Note: the PDK is modified. The flow below ran on IHP SG13G2 with a modified .lib file, in which the cells' delays, pin capacitances and power were randomly rescaled. The results are therefore not those of the original IHP SG13G2. The other PDK files (.lef, .gds, wire RC) are unchanged.

File: src/rtl/core_task_fifo.sv
// core_task_fifo: first-word fall-through queue of core IDs.
// Storage is a DEPTH-entry register array addressed by read/write pointers
// that carry an extra wrap bit, so full and empty are told apart without a
// separate occupancy counter.
// Optional feature: define CORE_TASK_FIFO_DUP_FILTER_EN to add a per-core
// pending bitmap that drops enqueues of IDs already waiting in the queue.
module core_task_fifo #(
    parameter  int CORES = 4,
    parameter  int DEPTH = 8,
    localparam int IDW   = $clog2(CORES),
    localparam int CNTW  = $clog2(DEPTH) + 1
) (
    input  logic            clk,
    input  logic            reset,
    input  logic [IDW-1:0]  enq_id,
    input  logic            enq_valid,
    output logic            enq_ready,
    output logic [IDW-1:0]  deq_id,
    output logic            deq_valid,
    input  logic            deq_ready,
    output logic [CNTW-1:0] count,
    output logic            full,
    output logic            empty,
    output logic            dup_drop
);

    // Index width; the pointer MSB above it is the wrap bit.
    localparam int AW = CNTW - 1;

    logic [CNTW-1:0] wptr_q, wptr_d;
    logic [CNTW-1:0] rptr_q, rptr_d;
    logic [IDW-1:0]  mem_q [DEPTH];

    logic enq_fire;
    logic deq_fire;
    logic wr_en;

    // Occupancy flags come straight from registered pointers, so enq_ready
    // never depends on a same-cycle dequeue.
    assign full      = (wptr_q[AW-1:0] == rptr_q[AW-1:0]) && (wptr_q[AW] != rptr_q[AW]);
    assign empty     = (wptr_q == rptr_q);
    assign count     = wptr_q - rptr_q;
    assign enq_ready = !full;
    assign deq_valid = !empty;
    assign deq_id    = mem_q[rptr_q[AW-1:0]];

    assign enq_fire  = enq_valid && enq_ready;
    assign deq_fire  = deq_valid && deq_ready;

`ifdef CORE_TASK_FIFO_DUP_FILTER_EN
    logic [CORES-1:0] pend_q, pend_d;
    logic             dup;
    logic             dup_drop_q;

    // An ID leaving this very cycle is not a duplicate of an arriving one.
    assign dup      = pend_q[enq_id] && !(deq_fire && (deq_id == enq_id));
    assign wr_en    = enq_fire && !dup;
    assign dup_drop = dup_drop_q;

    // Pending bitmap next state: clear on dequeue first, then set on write,
    // so a same-cycle leave/arrive of one ID leaves its bit set.
    always_comb begin
        pend_d = pend_q;
        if (deq_fire) begin
            pend_d[deq_id] = 1'b0;
        end
        if (wr_en) begin
            pend_d[enq_id] = 1'b1;
        end
    end

    // Pending bitmap and one-cycle duplicate-drop pulse.
    always_ff @(posedge clk) begin
        if (reset) begin
            pend_q     <= '0;
            dup_drop_q <= 1'b0;
        end else begin
            pend_q     <= pend_d;
            dup_drop_q <= enq_fire && dup;
        end
    end
`else
    assign wr_en    = enq_fire;
    assign dup_drop = 1'b0;
`endif

    // Pointer next state: advance by one (mod 2*DEPTH) on each handshake.
    always_comb begin
        wptr_d = wptr_q;
        rptr_d = rptr_q;
        if (wr_en) begin
            wptr_d = wptr_q + CNTW'(1);
        end
        if (deq_fire) begin
            rptr_d = rptr_q + CNTW'(1);
        end
    end

    // Pointer registers; reset wins over any concurrent handshake.
    always_ff @(posedge clk) begin
        if (reset) begin
            wptr_q <= '0;
            rptr_q <= '0;
        end else begin
            wptr_q <= wptr_d;
            rptr_q <= rptr_d;
        end
    end

    // Storage array write; contents are deliberately left unreset.
    always_ff @(posedge clk) begin
        if (wr_en) begin
            mem_q[wptr_q[AW-1:0]] <= enq_id;
        end
    end

endmodule
File: config.mk
export PLATFORM = ihp-sg13g2
export DESIGN_NAME = core_task_fifo
export DESIGN_NICKNAME = d
export VERILOG_FILES = /design/src/rtl/core_task_fifo.sv
export SDC_FILE = /design/constraint.sdc
export NUM_CORES = 1
export LEC_CHECK = 0
export BUFFER_PORTS_ARGS = -buffer_cell sg13g2_buf_2
export CELL_PAD_IN_SITES_DETAIL_PLACEMENT = 2
export CELL_PAD_IN_SITES_GLOBAL_PLACEMENT = 2
export CORE_UTILIZATION = 42
export CTS_BUF_LIST = sg13g2_buf_16
export DETAILED_ROUTE_END_ITERATION = 16
export GPL_TIMING_DRIVEN = 0
export LIB_FILES = /design/modified/sg13g2_stdcell_typ_1p20V_25C.lib
export PLACE_DENSITY_LB_ADDON = 0.08
export SETUP_SLACK_MARGIN = 0.2
export SKIP_CTS_REPAIR_TIMING = 1
export SLEW_MARGIN = 15
export SYNTH_ARGS = -nofsm -noshare
export SYNTH_HDL_FRONTEND = slang
export SYNTH_SLANG_ARGS = --single-unit
File: constraint.sdc
create_clock -name clk -period 1.9 [get_ports clk]
set_clock_uncertainty 0.15 [all_clocks]
set_input_delay 0.285 -clock clk [delete_from_list [all_inputs] [get_ports clk]]
set_output_delay 0.285 -clock clk [all_outputs]
set_load 0.01 [all_outputs]
File: ihp-sg13g2_excerpts/config.mk
# From ihp-sg13g2/config.mk (excerpt)
# The design's config.mk overrides what is set with ?=.
export DONT_USE_CELLS += \
sg13g2_lgcp_1 \
sg13g2_sighold \
sg13g2_slgcp_1 \
sg13g2_dfrbp_2
export IO_PLACER_V ?= Metal2
export IO_PLACER_H ?= Metal3
export MIN_ROUTING_LAYER    ?= Metal2
export MAX_ROUTING_LAYER    ?= Metal5
File: ihp-sg13g2_excerpts/tech.lef
# From ihp-sg13g2/lef/sg13g2_tech.lef (excerpt)
LAYER Metal1
  TYPE ROUTING ;
  DIRECTION HORIZONTAL ;
  PITCH 0.42 ;
  WIDTH 0.16 ;
END Metal1
LAYER Metal2
  TYPE ROUTING ;
  DIRECTION VERTICAL ;
  PITCH 0.48 ;
  WIDTH 0.20 ;
END Metal2
LAYER Metal3
  TYPE ROUTING ;
  DIRECTION HORIZONTAL ;
  PITCH 0.42 ;
  WIDTH 0.20 ;
END Metal3
LAYER Metal4
  TYPE ROUTING ;
  DIRECTION VERTICAL ;
  PITCH 0.48 ;
  WIDTH 0.20 ;
END Metal4
LAYER Metal5
  TYPE ROUTING ;
  DIRECTION HORIZONTAL ;
  PITCH 0.42 ;
  WIDTH 0.20 ;
END Metal5
# From ihp-sg13g2/lef/sg13g2_stdcell.lef (excerpt)
SITE CoreSite
  CLASS CORE ;
  SIZE 0.48 BY 3.78 ;
END CoreSite
File: ihp-sg13g2_excerpts/setRC.tcl
# From ihp-sg13g2/setRC.tcl (excerpt)
# Resistance in kohm and capacitance in pF, per um of wire. Final timing uses extracted values instead.
set_layer_rc -layer Metal2 -resistance 2.53519E-03 -capacitance 1.69121E-04
set_layer_rc -layer Metal3 -resistance 1.54329E-03 -capacitance 1.82832E-04
set_layer_rc -layer Metal4 -resistance 6.31424E-04 -capacitance 1.66454E-04
set_layer_rc -layer Metal5 -resistance 6.84051E-04 -capacitance 8.57431E-05
set_wire_rc -signal -resistance 2.07259E-03 -capacitance 1.73072E-04
set_wire_rc -clock -resistance 2.48603E-03 -capacitance 1.44812E-04
File: ihp-sg13g2_excerpts/modified/cells.lib
/* modified .lib: these are not the original PDK's values */
/* Excerpt of the modified library that the flow read. It holds, for a selection of cell families,
   the type with the most total area after synthesis of run 1. Some cells of the worst setup path
   after synthesis of run 1 are included. Delay tables are given for some arcs of that path, cut to
   the rows and columns near its slews and loads. Of an arc's conditions, only those that set its
   delay on the path are kept. The other tables are samples, cut to their first index points. Other
   cells, attributes and tables are omitted. */
/* /design/modified/sg13g2_stdcell_typ_1p20V_25C.lib (modified) */
library (sg13g2_stdcell_typ_1p20V_25C) {
  delay_model : table_lookup;
  capacitive_load_unit (1,pf);
  leakage_power_unit : "1pW";
  time_unit : "1ns";
  voltage_unit : "1V";
  nom_voltage : 1.2;
  power_lut_template (POWER_7x7ds1) {
    variable_1 : input_transition_time;
    variable_2 : total_output_net_capacitance;
  }
  lu_table_template (TIMING_DELAY_7x7ds1) {
    variable_1 : input_net_transition;
    variable_2 : total_output_net_capacitance;
  }
  power_lut_template (passive_POWER_7x1ds1) {
    variable_1 : input_transition_time;
  }
  cell (sg13g2_a21oi_1) {
    area : 9.072;
    cell_leakage_power : 72.1205;
    pin (Y) {
      direction : "output";
      function : "!((A1*A2)+B1)";
      timing () {
        related_pin : "A1";
        timing_sense : negative_unate;
        timing_type : combinational;
        cell_rise (TIMING_DELAY_7x7ds1) {
          index_1 ("0.0186, 0.0966, 0.174");
          index_2 ("0.001, 0.0234");
          values ( \
            "0.0483175, 0.184064", \
            "0.0748272, 0.217497", \
            "0.0893387, 0.245606" \
          );
        }
      }
    }
    pin (A1) {
      direction : "input";
      capacitance : 0.00250155;
      rise_capacitance : 0.00247831;
      fall_capacitance : 0.00252479;
    }
    pin (A2) {
      direction : "input";
      capacitance : 0.00253108;
      rise_capacitance : 0.00256953;
      fall_capacitance : 0.00249262;
    }
    pin (B1) {
      direction : "input";
      capacitance : 0.00238898;
      rise_capacitance : 0.0024475;
      fall_capacitance : 0.00233047;
    }
  }
  cell (sg13g2_and3_2) {
    area : 12.7008;
    cell_leakage_power : 145.746;
    pin (X) {
      direction : "output";
      function : "(A*B*C)";
      timing () {
        related_pin : "C";
        timing_sense : positive_unate;
        timing_type : combinational;
        cell_fall (TIMING_DELAY_7x7ds1) {
          index_1 ("0.0186, 0.0966, 0.174");
          index_2 ("0.001, 0.0468");
          values ( \
            "0.122134, 0.222007", \
            "0.183067, 0.284039", \
            "0.228074, 0.331872" \
          );
        }
      }
    }
    pin (A) {
      direction : "input";
      capacitance : 0.00301426;
      rise_capacitance : 0.00300986;
      fall_capacitance : 0.00301866;
    }
    pin (B) {
      direction : "input";
      capacitance : 0.00297827;
      rise_capacitance : 0.00303358;
      fall_capacitance : 0.00292297;
    }
    pin (C) {
      direction : "input";
      capacitance : 0.00298285;
      rise_capacitance : 0.00305143;
      fall_capacitance : 0.00291427;
    }
  }
  cell (sg13g2_buf_16) {
    area : 45.36;
    cell_leakage_power : 554.156;
    pin (X) {
      direction : "output";
      function : "A";
      timing () {
        related_pin : "A";
        timing_sense : positive_unate;
        timing_type : combinational;
        cell_rise (TIMING_DELAY_7x7ds1) {
          index_1 ("0.0186, 0.0966");
          index_2 ("0.001, 0.3744");
          values ( \
            "0.0520517, 0.120846", \
            "0.0870573, 0.156962" \
          );
        }
      }
    }
    pin (A) {
      direction : "input";
      capacitance : 0.0148334;
      rise_capacitance : 0.0150821;
      fall_capacitance : 0.0145847;
    }
  }
  cell (sg13g2_dfrbpq_1) {
    area : 48.9888;
    cell_leakage_power : 265.468;
    pin (Q) {
      direction : "output";
      function : "IQ";
      timing () {
        related_pin : "CLK";
        timing_sense : non_unate;
        timing_type : rising_edge;
        cell_rise (TIMING_DELAY_7x7ds1) {
          index_1 ("0.0186, 0.0966, 0.174");
          index_2 ("0.001, 0.0234, 0.039");
          values ( \
            "0.167254, 0.237065, 0.283413", \
            "0.207455, 0.277881, 0.324353", \
            "0.234921, 0.305218, 0.351678" \
          );
        }
      }
    }
    pin (CLK) {
      direction : "input";
      capacitance : 0.00271429;
      rise_capacitance : 0.00290996;
      fall_capacitance : 0.002486;
      internal_power () {
        rise_power (passive_POWER_7x1ds1) {
          index_1 ("0.0186, 0.0966");
          values ( \
            "0.0101631, 0.00980766" \
          );
        }
      }
    }
    pin (D) {
      direction : "input";
      capacitance : 0.00139123;
      rise_capacitance : 0.00138134;
      fall_capacitance : 0.00140113;
    }
    pin (RESET_B) {
      direction : "input";
      capacitance : 0.00498493;
      rise_capacitance : 0.00499466;
      fall_capacitance : 0.00497681;
    }
    ff (IQ,IQN) {
      clear : "RESET_B'";
      clocked_on : "CLK";
      next_state : "D";
    }
  }
  cell (sg13g2_inv_1) {
    area : 5.4432;
    cell_leakage_power : 23.9412;
    pin (Y) {
      direction : "output";
      function : "!(A)";
      timing () {
        related_pin : "A";
        timing_sense : negative_unate;
        timing_type : combinational;
        cell_fall (TIMING_DELAY_7x7ds1) {
          index_1 ("0.0186, 0.0966, 0.174");
          index_2 ("0.001, 0.0234");
          values ( \
            "0.0234629, 0.0851349", \
            "0.0468274, 0.139063", \
            "0.05948, 0.179236" \
          );
        }
      }
    }
    pin (A) {
      direction : "input";
      capacitance : 0.00295347;
      rise_capacitance : 0.00300678;
      fall_capacitance : 0.00290018;
    }
  }
  cell (sg13g2_mux2_1) {
    area : 18.144;
    cell_leakage_power : 155.194;
    pin (X) {
      direction : "output";
      function : "(!S*A0)+(S*A1)";
      timing () {
        related_pin : "S";
        timing_sense : negative_unate;
        timing_type : combinational;
        when : "(A0 * !A1)";
        cell_fall (TIMING_DELAY_7x7ds1) {
          index_1 ("0.0966, 0.174, 0.3294");
          index_2 ("0.001, 0.0234, 0.039");
          values ( \
            "0.196071, 0.271317, 0.31264", \
            "0.220323, 0.295434, 0.336928", \
            "0.255111, 0.33033, 0.37171" \
          );
        }
      }
      internal_power () {
        related_pin : "S";
        rise_power (POWER_7x7ds1) {
          index_1 ("0.0186, 0.0966, 0.174");
          index_2 ("0.001, 0.0234, 0.039");
          values ( \
            "0.00698911, 0.00728217, 0.00730335", \
            "0.00691878, 0.00719698, 0.00724195", \
            "0.00689476, 0.00711844, 0.00716587" \
          );
        }
      }
    }
    pin (A0) {
      direction : "input";
      capacitance : 0.00342008;
      rise_capacitance : 0.0034723;
      fall_capacitance : 0.00336784;
    }
    pin (A1) {
      direction : "input";
      capacitance : 0.00354807;
      rise_capacitance : 0.00360009;
      fall_capacitance : 0.00349605;
    }
    pin (S) {
      direction : "input";
      capacitance : 0.00621188;
      rise_capacitance : 0.00626881;
      fall_capacitance : 0.00615496;
    }
  }
  cell (sg13g2_nand3_1) {
    area : 9.072;
    pin (Y) {
      direction : "output";
      function : "!(A*B*C)";
      timing () {
        related_pin : "C";
        timing_sense : negative_unate;
        timing_type : combinational;
        cell_rise (TIMING_DELAY_7x7ds1) {
          index_1 ("0.0186, 0.0966, 0.174");
          index_2 ("0.001, 0.0234");
          values ( \
            "0.042058, 0.128498", \
            "0.0827498, 0.187053", \
            "0.106235, 0.234765" \
          );
        }
      }
    }
    pin (A) {
      direction : "input";
      capacitance : 0.00362851;
      rise_capacitance : 0.00367383;
      fall_capacitance : 0.00358319;
    }
    pin (B) {
      direction : "input";
      capacitance : 0.00379196;
      rise_capacitance : 0.00392479;
      fall_capacitance : 0.00365913;
    }
    pin (C) {
      direction : "input";
      capacitance : 0.00375375;
      rise_capacitance : 0.00390632;
      fall_capacitance : 0.00360119;
    }
  }
  cell (sg13g2_nand4_1) {
    area : 10.8864;
    cell_leakage_power : 31.1344;
    pin (Y) {
      direction : "output";
      function : "!(A*B*C*D)";
    }
    pin (A) {
      direction : "input";
      capacitance : 0.0036175;
      rise_capacitance : 0.00365711;
      fall_capacitance : 0.00357787;
    }
    pin (B) {
      direction : "input";
      capacitance : 0.00379303;
      rise_capacitance : 0.00391479;
      fall_capacitance : 0.00367125;
    }
    pin (C) {
      direction : "input";
      capacitance : 0.00381663;
      rise_capacitance : 0.00395441;
      fall_capacitance : 0.00367885;
    }
    pin (D) {
      direction : "input";
      capacitance : 0.00377917;
      rise_capacitance : 0.0039328;
      fall_capacitance : 0.00362555;
    }
  }
  cell (sg13g2_nor2_1) {
    area : 7.2576;
    cell_leakage_power : 62.1926;
    pin (Y) {
      direction : "output";
      function : "!(A+B)";
    }
    pin (A) {
      direction : "input";
      capacitance : 0.00316231;
      rise_capacitance : 0.00313267;
      fall_capacitance : 0.00319195;
    }
    pin (B) {
      direction : "input";
      capacitance : 0.00303582;
      rise_capacitance : 0.00311248;
      fall_capacitance : 0.00295915;
    }
  }
  cell (sg13g2_nor4_2) {
    area : 21.7728;
    pin (Y) {
      direction : "output";
      function : "!(A+B+C+D)";
      timing () {
        related_pin : "D";
        timing_sense : negative_unate;
        timing_type : combinational;
        cell_rise (TIMING_DELAY_7x7ds1) {
          index_1 ("0.0186, 0.0966, 0.174");
          index_2 ("0.001, 0.0468");
          values ( \
            "0.0666245, 0.363708", \
            "0.0925948, 0.391118", \
            "0.111719, 0.420335" \
          );
        }
      }
    }
    pin (A) {
      direction : "input";
      capacitance : 0.00598924;
      rise_capacitance : 0.00592004;
      fall_capacitance : 0.00605842;
    }
    pin (B) {
      direction : "input";
      capacitance : 0.00594585;
      rise_capacitance : 0.0059278;
      fall_capacitance : 0.00596388;
    }
    pin (C) {
      direction : "input";
      capacitance : 0.00589894;
      rise_capacitance : 0.00592816;
      fall_capacitance : 0.00586973;
    }
    pin (D) {
      direction : "input";
      capacitance : 0.00575533;
      rise_capacitance : 0.00594743;
      fall_capacitance : 0.00556323;
    }
  }
  cell (sg13g2_o21ai_1) {
    area : 9.072;
    cell_leakage_power : 53.1888;
    pin (Y) {
      direction : "output";
      function : "!((A1+A2)*B1)";
      timing () {
        related_pin : "A1";
        timing_sense : negative_unate;
        timing_type : combinational;
        cell_rise (TIMING_DELAY_7x7ds1) {
          index_1 ("0.0186, 0.0966");
          index_2 ("0.001, 0.0234, 0.039");
          values ( \
            "0.0828835, 0.277297, 0.41042", \
            "0.118232, 0.31748, 0.450953" \
          );
        }
      }
    }
    pin (A1) {
      direction : "input";
      capacitance : 0.00320297;
      rise_capacitance : 0.00329097;
      fall_capacitance : 0.00311497;
    }
    pin (A2) {
      direction : "input";
      capacitance : 0.00317357;
      rise_capacitance : 0.00335116;
      fall_capacitance : 0.00299598;
    }
    pin (B1) {
      direction : "input";
      capacitance : 0.00304915;
      rise_capacitance : 0.00313464;
      fall_capacitance : 0.00296366;
    }
  }
  cell (sg13g2_or4_1) {
    area : 14.5152;
    cell_leakage_power : 81.9119;
    pin (X) {
      direction : "output";
      function : "(A+B+C+D)";
      timing () {
        related_pin : "A";
        timing_sense : positive_unate;
        timing_type : combinational;
        cell_rise (TIMING_DELAY_7x7ds1) {
          index_1 ("0.0186, 0.0966");
          index_2 ("0.001, 0.0234, 0.039");
          values ( \
            "0.0911925, 0.185208, 0.244858", \
            "0.149351, 0.243159, 0.302829" \
          );
        }
      }
    }
    pin (A) {
      direction : "input";
      capacitance : 0.00315718;
      rise_capacitance : 0.00317324;
      fall_capacitance : 0.00314111;
    }
    pin (B) {
      direction : "input";
      capacitance : 0.00304652;
      rise_capacitance : 0.00308935;
      fall_capacitance : 0.00300371;
    }
    pin (C) {
      direction : "input";
      capacitance : 0.00300656;
      rise_capacitance : 0.00306875;
      fall_capacitance : 0.00294437;
    }
    pin (D) {
      direction : "input";
      capacitance : 0.00290639;
      rise_capacitance : 0.00303362;
      fall_capacitance : 0.00277917;
    }
  }
  cell (sg13g2_tiehi) {
    area : 7.2576;
    cell_leakage_power : 22.6458;
    pin (L_HI) {
      direction : "output";
      function : "1";
    }
  }
  cell (sg13g2_xnor2_1) {
    area : 14.5152;
    cell_leakage_power : 118.808;
    pin (Y) {
      direction : "output";
      function : "!(A^B)";
      timing () {
        related_pin : "A";
        timing_sense : positive_unate;
        timing_type : combinational;
        when : "B";
        cell_rise (TIMING_DELAY_7x7ds1) {
          index_1 ("0.0186, 0.0966");
          index_2 ("0.001, 0.0234");
          values ( \
            "0.0641738, 0.123995", \
            "0.0914408, 0.152128" \
          );
        }
      }
      internal_power () {
        related_pin : "B";
        rise_power (POWER_7x7ds1) {
          index_1 ("0.0186, 0.0966, 0.174");
          index_2 ("0.001, 0.0234");
          values ( \
            "0.00946605, 0.0094267", \
            "0.00906479, 0.00925239", \
            "0.00907143, 0.00926898" \
          );
        }
      }
    }
    pin (A) {
      direction : "input";
      capacitance : 0.00607153;
      rise_capacitance : 0.00610738;
      fall_capacitance : 0.00603569;
    }
    pin (B) {
      direction : "input";
      capacitance : 0.00549537;
      rise_capacitance : 0.00551838;
      fall_capacitance : 0.00547237;
    }
  }
}
# results with the modified .lib
## The excerpt's cells in the synthesized netlist of run 1

Cells by type:

| library cell | number | total area (um2) |
|---|---|---|
| dfrbpq_1 | 27 | 1322.7 |
| mux2_1 | 18 | 326.6 |
| xnor2_1 | 9 | 130.6 |
| buf_16 | 2 | 90.7 |
| nor2_1 | 11 | 79.8 |
| nand4_1 | 4 | 43.5 |
| nand3_1 | 3 | 27.2 |
| inv_1 | 4 | 21.8 |
| nor4_2 | 1 | 21.8 |
| a21oi_1 | 2 | 18.1 |
| or4_1 | 1 | 14.5 |
| and3_2 | 1 | 12.7 |
| o21ai_1 | 1 | 9.1 |
| tiehi | 1 | 7.3 |
| other types (12) | 33 | 497.1 |
| all cells | 118 | 2623.6 |

## Worst setup path after synthesis of run 1, arc by arc

Ideal clock, no wire load.

- Path kind: register to register
- Clock arrival at the launching flip-flop: 0.0000 ns

Arcs:

| library cell | arc | transitions | slew at the input (ns) | output load (pF) | cell delay (ns) | arrival at the output (ns) |
|---|---|---|---|---|---|---|
| dfrbpq_1 | CLK->Q | rise->rise | 0.0000 | 0.0151 | 0.2015 | 0.2015 |
| buf_16 | A->X | rise->rise | 0.0762 | 0.0382 | 0.0848 | 0.2863 |
| xnor2_1 | A->Y | rise->rise | 0.0242 | 0.0030 | 0.0715 | 0.3578 |
| inv_1 | A->Y | rise->fall | 0.0495 | 0.0184 | 0.0901 | 0.4479 |
| nor4_2 | D->Y | fall->rise | 0.0782 | 0.0249 | 0.2420 | 0.6899 |
| inv_4 | A->Y | rise->fall | 0.2871 | 0.0234 | 0.0961 | 0.7860 |
| and3_2 | C->X | fall->fall | 0.0741 | 0.0127 | 0.1912 | 0.9772 |
| nand3_1 | C->Y | fall->rise | 0.0558 | 0.0125 | 0.1104 | 1.0876 |
| mux2_1 | S->X | rise->fall | 0.1017 | 0.0014 | 0.1990 | 1.2866 |

- Arrival: 1.2866 ns
- Required time: 1.6181 ns
- Setup slack: 0.3315 ns

# results with the modified .lib
==> summary.txt, run 1 <==
Required @ worst endpoint - 1.46 ns
crit-path cells - buf_16 > buf_4 > xor2_1 > buf_1 > nor4_1 > inv_1 > buf_2 > buf_2
Static Leakage - 76.9 nW
reg-to-reg setup timing slack - 0.24 ns
cell accounting for the most synthesized area - dfrbpq_1
synth unique cells - 26
ratio of cells with drive above 1 in the final layout - 24.2%
worst setup margin - 0.230 ns
commonest non-fill, non-tap cell in the layout - tiehi
Crit Path Class - flop to output port
Num CTS Buffers - 5
CP top delay family - buffers and inverters
Switch Pwr - 0.329 mW
# DRC - 0
Tightest Pin Transition - 0.273 ns
register bit count reported by yosys - 27
total power - 1.77 mW
Slew headroom - 89.1%
Seq/Total Area, Yosys - 50.4%
initial DRC count - 33
final wirelength - 4.65 mm
compound-gate portion of the synthesized area - 1.04%
area grow syn2layout - 27.9%
Min-Delay Startpoint - reset
first-pass GRT wire length - 6.85 mm
sequential power share - 48.2%
Die X - 114 um
CTS tree - built
Post-Syn Instances - 118
Inst Count DP - 160
H-tree levels - 2
n_taps - 0
die footprint - 13000 sq um
crit end category - output port
grt total ovfl - 0
post-synthesis mux area share - 18.3%
clk sinks - 27
initial core utilization - 44.1%
post-synth top area share - 50.4%
Max FO, Critical Path - 8
status - finished clean
Clock Path Buffers - 2
PwrDens - 529 nW/um^2
Final #Nets - 185
Layout Cells excl Fill - 178
cell mode on critical path - buf_2
IO buf count - 12
worst slack at placement - 0.00390 ns
io pins - 17
commonest cells after routing, fill and taps aside - 27 x tiehi, 25 x dfrbpq_1, 18 x mux2_1, 16 x buf_2, 12 x buf_1
row count - 20
worst hold path type - primary input to flop
Clock Power Share - 34.2%
Antenna Cells - 0
CTS root buffer - buf_16
synthesized area - 2620 sq um
Slew Limit Fails - 0
XOR/XNOR share of the synthesized area - 8.85%
Critical Path Source - wptr_q[2]
worst vdd ir - 9.03 mV
post-route minimum period - 1.67 ns
fin crit share - 87.9%
Worst EP arrival - 1.23 ns
vias in the first global route - 1023
largest net degree at the start of global routing - 9
launch point of the worst reg-to-reg path - wptr_q[2]
internal power - 1.45 mW
area of the core - 5950 sq um
max-fanout violation count - 0
synth warn - 1
Total Routing Usage GR - 5.04%
Post-DP HPWL - 3.56 mm
per-cell routed wire length - 26.1 um
max cap viols - 0
DIE HEIGHT - 114 um
antenna violations before repair - 0
WHS - 0.164 ns
largest family of logic cells by synthesized area - multiplexers
CP max-delay cell - nor4_1
final setup violation count - 0
Buffers & Inverters on Critical Path - 6
CP startpoint kind - flop
ranking of synthesized cells by area - dfrbpq_1 50%, mux2_1 12%, mux4_1 5.8%
Vias - 975
clock-pin slew on the worst setup and hold paths - 0.02 ns
Simple-Gate Fraction of Synth Area - 11.9%
First-pass DRT Iterations - 4
mean post-synth cell area - 22.2 sq um
Via density - 5.48
combinational share of power - 17.6%
Detail Route Antenna Nets - 0
Fmax achieved - 599 MHz
switch share - 18.6%
Routability Congestion - 0.512
Clk Latency, worst-skew pair - 0.12 ns
RSZ-0062 raised after global routing - false
critical path's largest stage delay - 0.27 ns
final-report hold violation count - 0
==> final timing paths <==
| path | cells after the start | end |
|---|---|---|
| worst max-delay path | 8 | deq_valid |
| worst min-delay path | 2 | rptr_q[3] |
| worst max register to register | 10 | mem_q[1][1] |
| worst min register to register | 1 | mem_q[1][1] |
==> cell usage after synthesis <==
| cell type | n |
|---|---|
| and3_2 | 1 |
| buf_16 | 2 |
| mux4_1 | 4 |
| inv_4 | 1 |
| buf_1 | 3 |
| nand4_1 | 4 |
| buf_8 | 2 |
| buf_4 | 3 |
| a21oi_1 | 2 |
| nand2_1 | 3 |
| nor4_1 | 4 |
| xor2_1 | 7 |
| dfrbpq_1 | 27 |
| nand2b_1 | 2 |
| o21ai_1 | 1 |
| nand2_2 | 1 |
| xnor2_1 | 9 |
| inv_1 | 4 |
| mux2_1 | 18 |
| nor2b_1 | 2 |
| nor2_1 | 11 |
| nor4_2 | 1 |
| or4_1 | 1 |
| nand3_1 | 3 |
| tielo | 1 |
| tiehi | 1 |
==> cell type report <==
| cell class | count | area (sq um) |
|---|---|---|
| multi-input cells | 74 | 1090 |
| repair buffers | 28 | 263 |
| tie cells | 28 | 203 |
| clock buffers | 5 | 227 |
| plain buffers | 10 | 203 |
| flip-flops and latches | 27 | 1330 |
| inverters | 5 | 34.5 |
| clock inverters | 1 | 5.44 |
| fillers | 341 | 2590 |
==> routing by layer <==
layer | vias up | track usage, % | share of wire [%] | wire [um]
Metal4 | 0 | 0 | 0.49 | 23
Metal3 | 4 | 7.17 | 39 | 1820
Metal5 | - | 0 | 0 | 0
Metal2 | 449 | 13.8 | 60 | 2810
Metal1 | 522 | - | - | -
==> power by group through the flow <==
stage	registers [mW]	logic, mW	clock network (mW)
after detailed placement	0.861	0.290	0
after global placement	0.856	0.277	0
after floorplan	0.846	0.200	0
final	0.855	0.312	0.608
after CTS	0.856	0.292	0.617
after global routing	0.860	0.339	0.636
==> through the flow <==
stage | utilization [%] | instance area [sq um] | setup TNS (ns)
final | 56.4 | 3360 | 0
after global routing | 56.4 | 3360 | 0
after CTS | 53.5 | 3180 | -0.0200
after detailed placement | 49.6 | 2950 | 0
after global placement | 49.1 | 2920 | 0
after floorplan | - | 2810 | 0
==> worst register-to-register path: cells and delay by family, from the launching register on <==
kind          cells  stage delay (ns)
buf+inv           5             0.43
flops             1             0.21
simple gates      3             0.46
xor+xnor          1             0.15
mux               1             0.14
==> cells by family after synthesis <==
family	after synthesis
flip-flops	27
multiplexers	22
XOR/XNOR	16
other	2
buffers and inverters	15
AND/OR/NAND/NOR	33
AO/OA/AOI/OAI	3
Note: power is estimated with default switching activity, not from simulation.
==> run 2: changes to the inputs <==
- GPL_TIMING_DRIVEN: 0 -> not set
# results with the modified .lib
==> summary.txt, run 2 (synthesis results as in run 1) <==
multi-input combinational cell area - 1100 sq um
max cap viols - 0
clk sinks - 27
final setup violation count - 0
launch point of the worst reg-to-reg path - rptr_q[2]
# DRC - 0
largest net degree at the start of global routing - 9
area of the core - 5950 sq um
Clk Latency, worst-skew pair - 0.12 ns
Via density - 5.48
switch share - 18.7%
status - finished clean
sequential power share - 50.4%
initial DRC count - 31
post-route minimum period - 1.62 ns
Static Leakage - 78.6 nW
Vias - 909
internal power - 1.40 mW
first-pass GRT wire length - 7.04 mm
Min-Delay Startpoint - reset
worst slack at placement - 0.267 ns
final wirelength - 4.52 mm
reg-to-reg setup timing slack - 0.28 ns
total power - 1.73 mW
Crit Path Class - flop to flop
fin crit share - 85.5%
grt total ovfl - 0
dpl cell area - 2780 sq um
Hold Path Sink - wptr_q[1]
worst vdd ir - 2.52 mV
final-report hold violation count - 0
commonest non-fill, non-tap cell in the layout - tiehi
First-pass DRT Iterations - 2
Detail Route Antenna Nets - 0
Final #Nets - 173
ratio of cells with drive above 1 in the final layout - 20.5%
RR Endpoint - mem_q[4][0]
row count - 20
Max FO, Critical Path - 5
max-fanout violation count - 0
RSZ-0062 raised after global routing - true
n_taps - 0
Num CTS Buffers - 5
FF-to-FF path depth - 8
Worst EP arrival - 1.46 ns
Total Routing Usage GR - 5.26%
final instance area - 3120 sq um
PwrDens - 554 nW/um^2
Required @ worst endpoint - 1.74 ns
die footprint - 13000 sq um
Hold Path Depth - 2
initial core utilization - 44.1%
Fmax achieved - 616 MHz
crit end category - flop
IO buf count - 15
final-layout fill cell count - 363
area grow syn2layout - 18.9%
clock-pin slew on the worst setup and hold paths - 0.02 ns
CP startpoint kind - flop
CTS tree - built
Clock Path Buffers - 2
Antenna Cells - 0
io pins - 17
Sequential Area - 1320 sq um
Switch Pwr - 0.323 mW
vias in the first global route - 1031
Critical Path Source - rptr_q[2]
per-cell routed wire length - 27.2 um
Clock Power Share - 35.2%
worst setup margin - 0.276 ns
Post-DP HPWL - 3.52 mm
DIE HEIGHT - 114 um
commonest cells after routing, fill and taps aside - 27 x tiehi, 26 x dfrbpq_1, 18 x mux2_1, 18 x buf_2, 11 x nor2_1
TNS Setup - 0 ns
WHS - 0.161 ns
worst hold path type - primary input to flop
CTS root buffer - buf_16
H-tree levels - 2
Slew headroom - 89.2%
combinational share of power - 14.5%
antenna violations before repair - 0
Slew Limit Fails - 0
Die X - 114 um
Routability Congestion - 0.512
Tightest Pin Transition - 0.271 ns
## run 2: changes by cell type in the layout (fill, tap and decap cells not counted), sizes merged
cell / change
buf: -12
## run 2: worst max-delay path by stage
stage / end / slack (ns) / cells past startpoint
floorplan: mem_q[5][0] / 0.33 / 8
global placement: mem_q[5][0] / 0.31 / 6
detailed placement: mem_q[5][1] / 0.27 / 7
CTS: deq_valid / 0.26 / 5
global route: mem_q[5][1] / 0.15 / 9
finish: mem_q[4][0] / 0.28 / 8
## run 2: area by class of cell
class | count | area share [%]
Timing Repair Buffer | 26 | 7.10
Sequential cell | 27 | 42.5
Multi-Input combinational cell | 74 | 35.4
Clock inverter | 1 | 0.175
Inverter | 5 | 1.05
Clock buffer | 5 | 7.27
Tie cell | 28 | 6.52
## run 2: metal layers
metal	GRT usage [%]	wire, um	part of all wire [%]
Metal4	0	39	0.86
Metal3	7.88	1830	40
Metal5	0	0	0
Metal2	13.9	2660	59
## run 2: metrics by stage
stage,instances,utilization (%)
after floorplan,144,-
after global placement,154,46.7
after detailed placement,154,46.7
after CTS,160,50.6
after global routing,166,52.4
final,166,52.4
## run 2: critical path: stages (launching register included)
cell and delay, ns:
dfrbpq_1 0.24, xor2_1 0.21, nor4_2 0.09, buf_2 0.10, inv_4 0.05, nand2_2 0.14, nor4_2 0.17, buf_1 0.14
mux2_1 0.20
## run 2: power groups by stage
stage          sequential (mW)  combinational [mW]  clock [mW]
5_1_grt                  0.876               0.279       0.641
6_report                 0.869               0.250       0.607
4_1_cts                  0.870               0.247       0.620
3_3_place_gp             0.869               0.237           0
2_1_floorplan            0.846               0.200           0
3_5_place_dp             0.872               0.244           0
==> run 3: changes to the inputs <==
==> constraint.sdc (replaced) <==
create_clock -name clk -period 1.9 [get_ports clk]
set_clock_uncertainty 0.15 [all_clocks]
set_input_delay 0.095 -clock clk [delete_from_list [all_inputs] [get_ports clk]]
set_output_delay 0.095 -clock clk [all_outputs]
set_load 0.01 [all_outputs]
# results with the modified .lib
==> summary.txt, run 3 (synthesis results as in run 1) <==
Routability Congestion - 0.512
die footprint - 13000 sq um
Die X - 114 um
Detail Route Antenna Nets - 0
Num CTS Buffers - 5
reg-to-reg setup timing slack - 0.26 ns
ratio of cells with drive above 1 in the final layout - 17.7%
commonest cells after routing, fill and taps aside - 27 x tiehi, 26 x dfrbpq_1, 18 x mux2_1, 16 x buf_2, 11 x nor2_1
worst setup margin - 0.263 ns
initial DRC count - 52
initial core utilization - 44.1%
Slew Limit Fails - 0
TNS Setup - 0 ns
Clock Path Buffers - 2
worst slack at placement - 0.291 ns
CTS tree - built
fin crit share - 86.2%
Slew headroom - 87.5%
Static Leakage - 80.3 nW
Antenna Cells - 0
CTS root buffer - buf_16
final wirelength - 4.38 mm
grt total ovfl - 0
RSZ-0062 raised after global routing - true
final-layout fill cell count - 359
Total Routing Usage GR - 4.95%
post-route minimum period - 1.64 ns
Hold Path Depth - 2
WHS - 0.103 ns
dpl cell area - 2780 sq um
max cap viols - 0
FF-to-FF path depth - 8
Crit Path Class - flop to flop
n_taps - 0
PwrDens - 559 nW/um^2
clk sinks - 27
max-fanout violation count - 0
Min-Delay Startpoint - enq_id[0]
Post-DP HPWL - 3.33 mm
Max FO, Critical Path - 6
commonest non-fill, non-tap cell in the layout - tiehi
IO buf count - 15
final setup violation count - 0
worst hold path type - primary input to flop
io pins - 17
Via density - 5.39
row count - 20
DIE HEIGHT - 114 um
Final #Nets - 171
Required @ worst endpoint - 1.74 ns
final-report hold violation count - 0
Worst EP arrival - 1.48 ns
Critical Path Source - wptr_q[0]
first-pass GRT wire length - 6.69 mm
# DRC - 0
Tightest Pin Transition - 0.314 ns
CP startpoint kind - flop
Fmax achieved - 611 MHz
area of the core - 5950 sq um
RR Endpoint - mem_q[5][0]
final instance area - 3080 sq um
Hold Path Sink - mem_q[0][0]
worst vdd ir - 5.58 mV
Vias - 884
largest net degree at the start of global routing - 9
per-cell routed wire length - 26.7 um
crit end category - flop
vias in the first global route - 1022
status - finished clean
antenna violations before repair - 0
clock-pin slew on the worst setup and hold paths - 0.02 ns
First-pass DRT Iterations - 4
Clk Latency, worst-skew pair - 0.12 ns
area grow syn2layout - 17.5%
H-tree levels - 2
launch point of the worst reg-to-reg path - wptr_q[0]
==> run 3: cell types whose count changed in the layout (fill, tap and decap cells not counted) <==
cell	change
a21oi_1	+1
a21oi_2	-1
buf_1	-1
buf_2	-2
dlygate4sd3_1	+1
nor4_1	+2
nor4_2	-2
==> run 3: worst max-delay path, cell delays in order, from the launching register on <==
cell	delay, ns
dfrbpq_1	0.26
xnor2_1	0.11
inv_1	0.11
nor4_2	0.25
inv_4	0.08
and3_2	0.20
nand3_1	0.08
buf_2	0.10
mux2_1	0.18
==> run 3: cell type report <==
type | count | area, sq um | area share [%]
inverters | 5 | 32.7 | 1.06
flip-flops and latches | 27 | 1320 | 43.0
clock buffers | 5 | 227 | 7.36
clock inverters | 1 | 5.44 | 0.177
multi-input cells | 74 | 1080 | 35.0
repair buffers | 24 | 212 | 6.89
tie cells | 28 | 203 | 6.59
==> run 3: power breakdown <==
group	switching, mW	internal (mW)
Combinational	0.119	0.130
Sequential	0.0512	0.817
Clock	0.149	0.457
Total	0.319	1.40
==> run 3: how the worst max path moves through the flow <==
stage	slack [ns]	to	cells past startpoint
global route	0.16	mem_q[6][1]	7
floorplan	0.33	mem_q[5][0]	8
finish	0.26	mem_q[5][0]	8
global placement	0.31	mem_q[5][0]	6
detailed placement	0.29	mem_q[3][0]	6
CTS	0.28	mem_q[5][1]	6
==> run 3: stage by stage <==
step,cells,utilization (%),power (mW)
floorplan,144,-,1.05
global placement,154,46.7,1.11
detailed placement,154,46.7,1.12
CTS,160,50.6,1.73
global route,164,51.8,1.79
finish,164,51.8,1.72
==> run 3: per-layer routing <==
layer	part of all wire [%]	routed length, um	global-route usage (%)	up-vias
Metal3	41	1820	7.82	4
Metal2	58	2550	12.5	386
Metal4	0.25	11	0	0
Metal1	-	-	-	494
Metal5	0	0	0	-
